===== config.mk =====
export PLATFORM = asap7
export DESIGN_NAME = ifetch_seq
export DESIGN_NICKNAME = d
export VERILOG_FILES = /design/src/rtl/ifetch_seq.sv
export SDC_FILE = /design/constraint.sdc
export NUM_CORES = 1
export LEC_CHECK = 0
export BUFFER_PORTS_ARGS = -buffer_cell BUFx2_ASAP7_75t_R
export CAP_MARGIN = 5
export CORE_MARGIN = 2.5
export CORE_UTILIZATION = 60
export CORNER = BC
export DETAILED_ROUTE_END_ITERATION = 7
export HOLD_SLACK_MARGIN = 6.0
export PLACE_DENSITY = 0.85
export RECOVER_POWER = 100
export SLEW_MARGIN = 25
export SYNTH_ARGS = -nofsm -noshare
export SYNTH_HDL_FRONTEND = slang
export SYNTH_SLANG_ARGS = --single-unit
export TNS_END_PERCENT = 30

===== constraint.sdc =====
# times in ps, capacitances in fF
create_clock -name clk -period 660 [get_ports clk]
set_clock_uncertainty 10 [all_clocks]
set_input_delay 99 -clock clk [delete_from_list [all_inputs] [get_ports clk]]
set_output_delay 99 -clock clk [all_outputs]
set_load 1 [all_outputs]

===== src/rtl/ifetch_seq.sv =====
// Sequential byte-wide instruction fetch for the Y86-64 SEQ core: reads one
// byte per cycle, decodes length from icode, and presents the assembled fields.
module ifetch_seq #(
  parameter int unsigned IMEM_DEPTH = 1024
) (
  input  logic        clk,
  input  logic        reset,
  input  logic        req,
  input  logic [63:0] pc,
  output logic        busy,
  output logic        mem_rd,
  output logic [63:0] mem_addr,
  input  logic [7:0]  mem_rdata,
  output logic        valid,
  output logic [7:0]  Byte0,
  output logic [71:0] Byte19,
  output logic [63:0] valP,
  output logic        instr_valid,
  output logic        imem_error
);

  localparam logic [1:0] IDLE  = 2'd0;
  localparam logic [1:0] FETCH = 2'd1;
  localparam logic [1:0] DONE  = 2'd2;

  localparam logic [63:0] DEPTH64 = 64'(IMEM_DEPTH);

  logic [1:0]  state;
  logic [63:0] base;
  logic [3:0]  iss_idx;
  logic        ret_valid;
  logic [3:0]  ret_idx;
  logic [3:0]  len;
  logic        len_known;
  logic        stop;
  logic        spec_oor;

  logic        cap0;
  logic [3:0]  dec_len;
  logic [3:0]  n_eff;
  logic        known;
  logic [3:0]  next_idx;
  logic [64:0] next_sum;
  logic        next_oor;
  logic        want;
  logic        issue;
  logic        last;
  logic        done_now;
  logic        base_oor;

  function automatic logic [3:0] instr_len(input logic [3:0] icode);
    logic [3:0] n;
    case (icode)
      4'h0, 4'h1, 4'h9:       n = 4'd1;
      4'h2, 4'h6, 4'hA, 4'hB: n = 4'd2;
      4'h7, 4'h8:             n = 4'd9;
      4'h3, 4'h4, 4'h5:       n = 4'd10;
      default:                n = 4'd1;
    endcase
    return n;
  endfunction

  // Index 1 is decided before byte 0 returns, so N may still be unknown here;
  // an out-of-range speculative read is parked in spec_oor until N resolves.
  always_comb begin
    cap0     = ret_valid && (ret_idx == 4'd0);
    dec_len  = instr_len(mem_rdata[7:4]);
    n_eff    = cap0 ? dec_len : len;
    known    = len_known || cap0;
    next_idx = iss_idx + 4'd1;
    next_sum = {1'b0, base} + 65'(next_idx);
    next_oor = next_sum[64] || (next_sum[63:0] >= DEPTH64);
    want     = !stop && (!known || (next_idx < n_eff));
    issue    = want && !next_oor;
    last     = ret_valid && known && (ret_idx == (n_eff - 4'd1));
    done_now = last || (!mem_rd && !issue);
    base_oor = pc >= DEPTH64;
  end

  always_ff @(posedge clk) begin
    if (reset) begin
      state       <= IDLE;
      base        <= '0;
      iss_idx     <= '0;
      ret_valid   <= 1'b0;
      ret_idx     <= '0;
      len         <= '0;
      len_known   <= 1'b0;
      stop        <= 1'b0;
      spec_oor    <= 1'b0;
      busy        <= 1'b0;
      mem_rd      <= 1'b0;
      mem_addr    <= '0;
      valid       <= 1'b0;
      Byte0       <= '0;
      Byte19      <= '0;
      valP        <= '0;
      instr_valid <= 1'b0;
      imem_error  <= 1'b0;
    end else begin
      valid <= 1'b0;
      case (state)
        IDLE: begin
          mem_rd    <= 1'b0;
          mem_addr  <= '0;
          ret_valid <= 1'b0;
          if (req) begin
            state       <= FETCH;
            busy        <= 1'b1;
            base        <= pc;
            iss_idx     <= '0;
            len         <= 4'd1;
            len_known   <= 1'b0;
            spec_oor    <= 1'b0;
            Byte0       <= '0;
            Byte19      <= '0;
            instr_valid <= 1'b0;
            if (base_oor) begin
              stop       <= 1'b1;
              imem_error <= 1'b1;
              valP       <= pc + 64'd1;
            end else begin
              stop       <= 1'b0;
              imem_error <= 1'b0;
              valP       <= '0;
              mem_rd     <= 1'b1;
              mem_addr   <= pc;
            end
          end
        end

        FETCH: begin
          ret_valid <= mem_rd;
          ret_idx   <= iss_idx;
          if (cap0) begin
            Byte0       <= mem_rdata;
            len         <= dec_len;
            len_known   <= 1'b1;
            instr_valid <= mem_rdata[7:4] <= 4'hB;
            valP        <= base + 64'(dec_len);
            if (spec_oor && (dec_len != 4'd1))
              imem_error <= 1'b1;
          end
          for (int unsigned k = 1; k <= 9; k++) begin
            if (ret_valid && (ret_idx == 4'(k)))
              Byte19[8*k-8 +: 8] <= mem_rdata;
          end
          if (want && next_oor) begin
            stop <= 1'b1;
            if (known)
              imem_error <= 1'b1;
            else
              spec_oor <= 1'b1;
          end
          mem_rd   <= issue;
          mem_addr <= issue ? next_sum[63:0] : '0;
          if (issue)
            iss_idx <= next_idx;
          if (done_now) begin
            state <= DONE;
            valid <= 1'b1;
          end
        end

        DONE: begin
          state     <= IDLE;
          busy      <= 1'b0;
          mem_rd    <= 1'b0;
          mem_addr  <= '0;
          ret_valid <= 1'b0;
        end

        default: begin
          state <= IDLE;
          busy  <= 1'b0;
        end
      endcase
    end
  end

endmodule


# Yosys cells after proc, flatten, opt, wreduce, memory -nomap -nowiden
# Memories as Yosys holds them, arrays and structs flattened.
# Cells that the tools add are included.
word_totals:
  output_inout_bits: 213
  wordCells: 170
  romBits: 48
  mem_count: 1
  input_bits: 75
  register_bits: 295
op_classes:
  add_sub_neg: 5
  reduce_logical: 50
  bitwise_logic: 1
  muxes: 55
  magnitude_cmp: 4
  n_eq_ne: 28
memory_table:
  columns: ["name", "words", "width", "rd", "rd_ports_with_merged_regs", "wr", "line_no", "rtl"]
  rows:
  - ["(name not given)", 16, 3, 1, 0, 0, "53", "case (icode)"]
op_table:
  columns: ["operator", "n"]
  rows:
  - ["$mux W64", 6]
  - ["$pmux W64 S3", 1]
  - ["$pmux W72 S2", 1]
  - ["$ge A64 B11 Y1 const B", 2]
  - ["$pmux W64 S2", 1]
  - ["$mux W8", 11]
  - ["$mux W72", 1]
  - ["$add A64 B4 Y65", 1]
  - ["$add A64 B1 Y64 const B", 1]
  - ["$add A64 B4 Y64", 1]
  - ["$reduce_and A3 Y1", 12]
  - ["$ne A2 B2 Y1 const B", 15]
  - ["$logic_and A1 B1 Y1", 17]
  - ["$eq A4 B3 Y1 const B", 4]
  - ["$mux W1", 16]
  - ["$mux W4", 4]
  - ["$pmux W4 S2", 2]
  - ["$pmux W8 S2", 1]
  - ["$pmux W1 S2", 7]
  - ["$eq A4 B2 Y1 const B", 2]
  - ["$eq A4 B4 Y1 const B", 2]
  - ["$reduce_and A2 Y1", 4]
  - ["$logic_not A1 Y1", 5]
  - ["$add A4 B1 Y4 const B", 1]
  - ["19 further kinds", 25]

# Longest topological paths before layout
logic_depth:
  word_depth: 12
  ltp_mapped: 19
  ltp_nobuf: 14

# Worst setup path before layout
# OpenSTA, ideal clock, no wires.
synth_timing:
  path_kind: "input-to-reg"
  startpoint: "input pc[0]"
  endpoint: "register valP[55]"
  path_stages: 12
  n_path_buf: 1
  arrival_time_ps: 428.7
  path_slack_ps: 206.3
  required_ps: 634.9
  cell_sequence: "BUFx3 AND5x2 AND4x1 AND5x1 AND5x2 AND2x2 AND4x1 AND4x1 AND5x1 XOR2x2 OA211x2 OA21x2"
synth_between:
  elab_chain_len: 4
  word_cells_on_any_way: 5
  cone_classes: "1 x add/sub; 1 x order compare; 3 x mux"
synth_lines:
  columns: ["element", "line_no", "rtl"]
  rows:
  - ["from (decl)", "9", "input logic [63:0] pc,"]
  - ["$add A64 B1 Y64 / $ge A64 B11 Y1 (equally long branches)", "121, 77", null]
  - ["$mux W64 (*)", "118", "if (base_oor) begin"]
  - ["$mux W64 (*)", "107", "if (req) begin"]
  - ["$pmux W64 S2 (*)", "102", "case (state)"]
  - ["to (signal assigned)", "121", "valP <= pc + 64'd1;"]
  - ["to (signal assigned)", "140", "valP <= base + 64'(dec_len);"]
  - ["to (decl)", "17", "output logic [63:0] valP,"]
# Mark *: on every way between the ends. The rest lies on a longest branch, timed or not. The select of a mux whose other input is x is not followed.
# A chain may end at the register's enable or synchronous reset.

# Final worst setup path
layout_timing:
  startpoint: "register iss_idx[0]"
  endpoint: "register mem_addr[5]"
layout_between:
  elab_chain_len: 8
  word_cells_on_any_way: 11
  cone_classes: "2 x add/sub; 2 x order compare; 2 x mux; 5 x reduce/logical"
layout_lines:
  columns: ["element", "line_no", "rtl"]
  rows:
  - ["from (decl)", "30", "logic [3:0] iss_idx;"]
  - ["from (signal assigned)", "158", "iss_idx <= next_idx;"]
  - ["$add A4 B1 Y4 (*)", "70", "next_idx = iss_idx + 4'd1;"]
  - ["$add A64 B4 Y65", "71", "next_sum = {1'b0, base} + 65'(next_idx);"]
  - ["$ge A64 B11 Y1", "72", "next_oor = next_sum[64] || (next_sum[63:0] >= DEPTH64);"]
  - ["$logic_or A1 B1 Y1", "72", null]
  - ["$logic_not A1 Y1", "74", "issue = want && !next_oor;"]
  - ["$logic_and A1 B1 Y1", "74", null]
  - ["$mux W64 (*)", "156", "mem_addr <= issue ? next_sum[63:0] : '0;"]
  - ["$pmux W64 S3 (*)", "102", null]
  - ["to (signal assigned)", "127", "mem_addr <= pc;"]
  - ["to (signal assigned)", "156", null]
  - ["to (decl)", "12", "output logic [63:0] mem_addr,"]
# Mark *: on every way between the ends. The rest lies on a longest branch, timed or not.

==> impl_results.md <==
- Number of cell rows: 72
- Post_cts resized: 0
- Worst Path Max Fanout: 33
- PwrDens: 5570 nW/um^2
- Syn Std Cell Area: 238 sq um
- Vias in the first global route: 16,800
- Largest family of logic cells by synthesized area: simple AND/OR/NAND/NOR gates
- Pre-Repair DR Iteration Count: 6
- ANT cells: 0
- M2 wire length: 2.07 mm
- CP max stage cell: AO21x1
- CTS Root Cell: BUFx4
- Status: completed
- Syn avg cell area: 0.119 sq um
- Clock Latency Late Sink: 79 ps
- Number of setup violations in the final report: 0
- Max Cap Violations: 0
- Top FF cell, synth: DFFHQNx1
- Setup WS post-layout: 80.1 ps
- R2R cell count: 13
- Die height: 24.9 um
- Ports: 288
- H-tree depth: 1
- Hold Crit Class: flip-flop to flip-flop
- Die extent in x: 24.9 um
- Slew Limit Fails: 0
- # Post-CTS Setup Buffers: 0
- Cts bufs inserted: 29
- Tcrit/Tclk final: 87.9%
- I/O Buffers: 233
- Slew margin rel.: 7.59%
- Via-to-Cell Ratio: 8.51
- Yosys cell types: 44
- M3 wire len: 3.22 mm
- Core ar.: 385 sq um
- Compound-Gate Fraction of Synth Area: 23.8%
- Wire per inst: 2.95 um
- Routed wire length: 6.68 mm
- CTS tree: built
- Critical Path End Type: flip-flop
- Hold depth: 1
- Startpoint Class: flip-flop
- Area grow syn2layout: 6.32%
- Post-Place Cells: 2,213
- Arrival @ worst endpoint: 632 ps
- Final hold viol count: 0
- Clock Path Buffers: 3
- Adder and majority cell fraction of the synthesized area: 0.227%
- Nets: 2,177
- Maximum VDD drop: 2.49 mV
- Total gr overflow: 0
- Non-filler instance count after layout: 2,266
- Place WS: 102 ps
- First-pass GRT wire length: 9.80 mm
- # clock sinks: 241
- Share of layout cells above drive strength 1: 37.8%
- Simple-Gate Fraction of Synth Area: 26.8%
- Initial DRC Count: 669
- TNS Setup: 0 ps
- Cell mode on critical path: OR4x1
- Post-CTS Hold Buffers: 0
- Number of remaining DRC errors: 0
- FFs w/ async S/R, synth: 0%
- Pin count of the biggest net entering global routing: 92
- Warnings from Yosys: 1
- Xor-xnor portion of the synthesized cell area: 8.23%
- M4 WL: 1.03 mm
- GR Util All Layers: 12.3%
- Hpwl dp: 5.06 mm
- Fill count: 2,017
- Max frequency: 1720 MHz
- RSZ-0062 raised after global routing: no
- Starting Density: 61.7%
- Slew of the pin with the lowest slew margin: 296 ps
- Vias: 19,300
- Static leakage: 0.161 uW
- Final min period: 580 ps
- Synth Register Bits: 241
- Worst setup path class: flip-flop to flip-flop
- Clock transition at the registers of the reported paths: 12 ps
- Routed Antenna Nets: 0
- Mapped Cells: 1,991
- GPL Wtd Cong: 0.653
- Worst path cell trace: XNOR2x2, FAx1, INVx1, OR4x1, AND2x2, AO21x1, OR5x1, AO22x1, OR5x1, OR4x1, OR4x1, OR3x1, AOI221x1
- Area used by multi-input combinational logic: 141 sq um
- Required time of the critical path: 712 ps
- Sequential-to-total area share from yosys stat: 29.6%
- CP peak stage delay: 80 ps
- Register area: 70.3 sq um
- Die footprint: 620 sq um
-- layout make-up --
| type | count | area share (%) |
|---|---|---|
| clock inverters | 2 | 0.0923 |
| inverters | 224 | 3.88 |
| tie cells | 54 | 0.935 |
| well taps | 144 | 1.66 |
| flip-flops and latches | 241 | 27.8 |
| clock buffers | 51 | 2.92 |
| repair buffers | 244 | 7.06 |
| multi-input cells | 1306 | 55.6 |
-- worst paths after layout --
| path | start | end | slack (ps) |
|---|---|---|---|
| min reg2reg | valP[37]$_SDFFE_PP0P_ | valP[37]$_SDFFE_PP0P_ | 31 |
| max | iss_idx[0]$_SDFFE_PP0P_ | mem_addr[5]$_SDFFE_PP0P_ | 80 |
| min | valP[37]$_SDFFE_PP0P_ | valP[37]$_SDFFE_PP0P_ | 31 |
| max reg2reg | iss_idx[0]$_SDFFE_PP0P_ | mem_addr[5]$_SDFFE_PP0P_ | 80 |
-- sequential cells by signal (all words and copies together) (netlist names) --
signal       count
state            2
mem_addr        10
imem_error       1
ret_valid        1
instr_valid      1
Byte19          72
iss_idx          4
mem_rd           1
base            64
valid            1
Byte0            8
busy             1
spec_oor         1
len_known        1
stop             1
ret_idx          4
valP            64
len              4
-- per-stage QoR --
step,hold WS (ps),instance area [sq um],power [uW],util (%)
floorplan,29.0,240,880,-
detailed placement,30.0,245,931,63.7
CTS,30.9,253,1400,65.7
finish,30.6,253,1410,65.6
global placement,30.3,245,928,63.7
global route,29.3,253,1440,65.6
-- critical path: cells and delay by family, from the launching register on --
| family | cells | cell delay (ps) |
|---|---|---|
| and+or+nand+nor | 7 | 269 |
| AOI/OAI and AO/OA | 3 | 110 |
| adders and majority gates | 1 | 25 |
| DFF | 1 | 76 |
| xor gates and xnor gates | 1 | 41 |
| buffers and inverters | 1 | 15 |
-- routing by layer --
layer | vias to the layer above | track usage (%) | part of all wire [%]
M3 | 1838 | 25.4 | 48
M7 | - | 0 | 0
M5 | 10 | 3.55 | 5.3
M2 | 10100 | 25.7 | 31
M1 | 6990 | - | -
M6 | 0 | 0 | 0.045
M4 | 331 | 4.85 | 15
-- synthesized netlist by cell type, types with 53 or more instances --
| cell | number | area, sq um |
|---|---|---|
| OA21x2 | 53 | 5.41 |
| BUFx2 | 202 | 14.7 |
| OR4x1 | 83 | 8.47 |
| OA211x2 | 135 | 15.7 |
| AND2x2 | 121 | 10.6 |
| XNOR2x2 | 65 | 10.4 |
| NAND2x1 | 85 | 7.44 |
| INVx1 | 224 | 9.80 |
| OR3x1 | 82 | 7.17 |
| XOR2x2 | 57 | 9.14 |
| AND3x1 | 68 | 5.95 |
| AO21x1 | 166 | 14.5 |
| NOR2x1 | 109 | 9.54 |
| OR2x2 | 56 | 4.90 |
| DFFHQNx1 | 241 | 70.3 |
-- power breakdown --
part	internal [uW]	total, uW	switching (uW)
logic	144	281	137
clock network	276	488	212
registers	594	639	45.4
total	1010	1410	394
-- cells in the final DEF (no fill, tap or decap), drive strengths merged, types with 7 or more instances in the layout --
master and instances:
BUF 295, DFFHQN 241, INV 226, AO21 166, OA211 135, AND2 122
NOR2 109, NAND2 85, OR4 84, OR3 82, AND3 68, XNOR2 65
XOR2 57, OR2 56, TIELO 54, OA21 53, AOI211 31, OR5 29
AND4 25, AO221 25, OAI21 25, AOI21 21, AO32 17, AND5 10
NOR3 8, AO22 7
-- logic make-up (layout without fill, tap and decap cells) --
kind of cell               after synthesis  after routing
xor gates and xnor gates               122            122
other                                    1             54
DFF                                    241            241
and+or+nand+nor                        682            682
buffers and inverters                  443            521
AOI/OAI and AO/OA                      499            499
adders and majority gates                3              3
No activity file was read; power rests on OpenSTA's default activity.
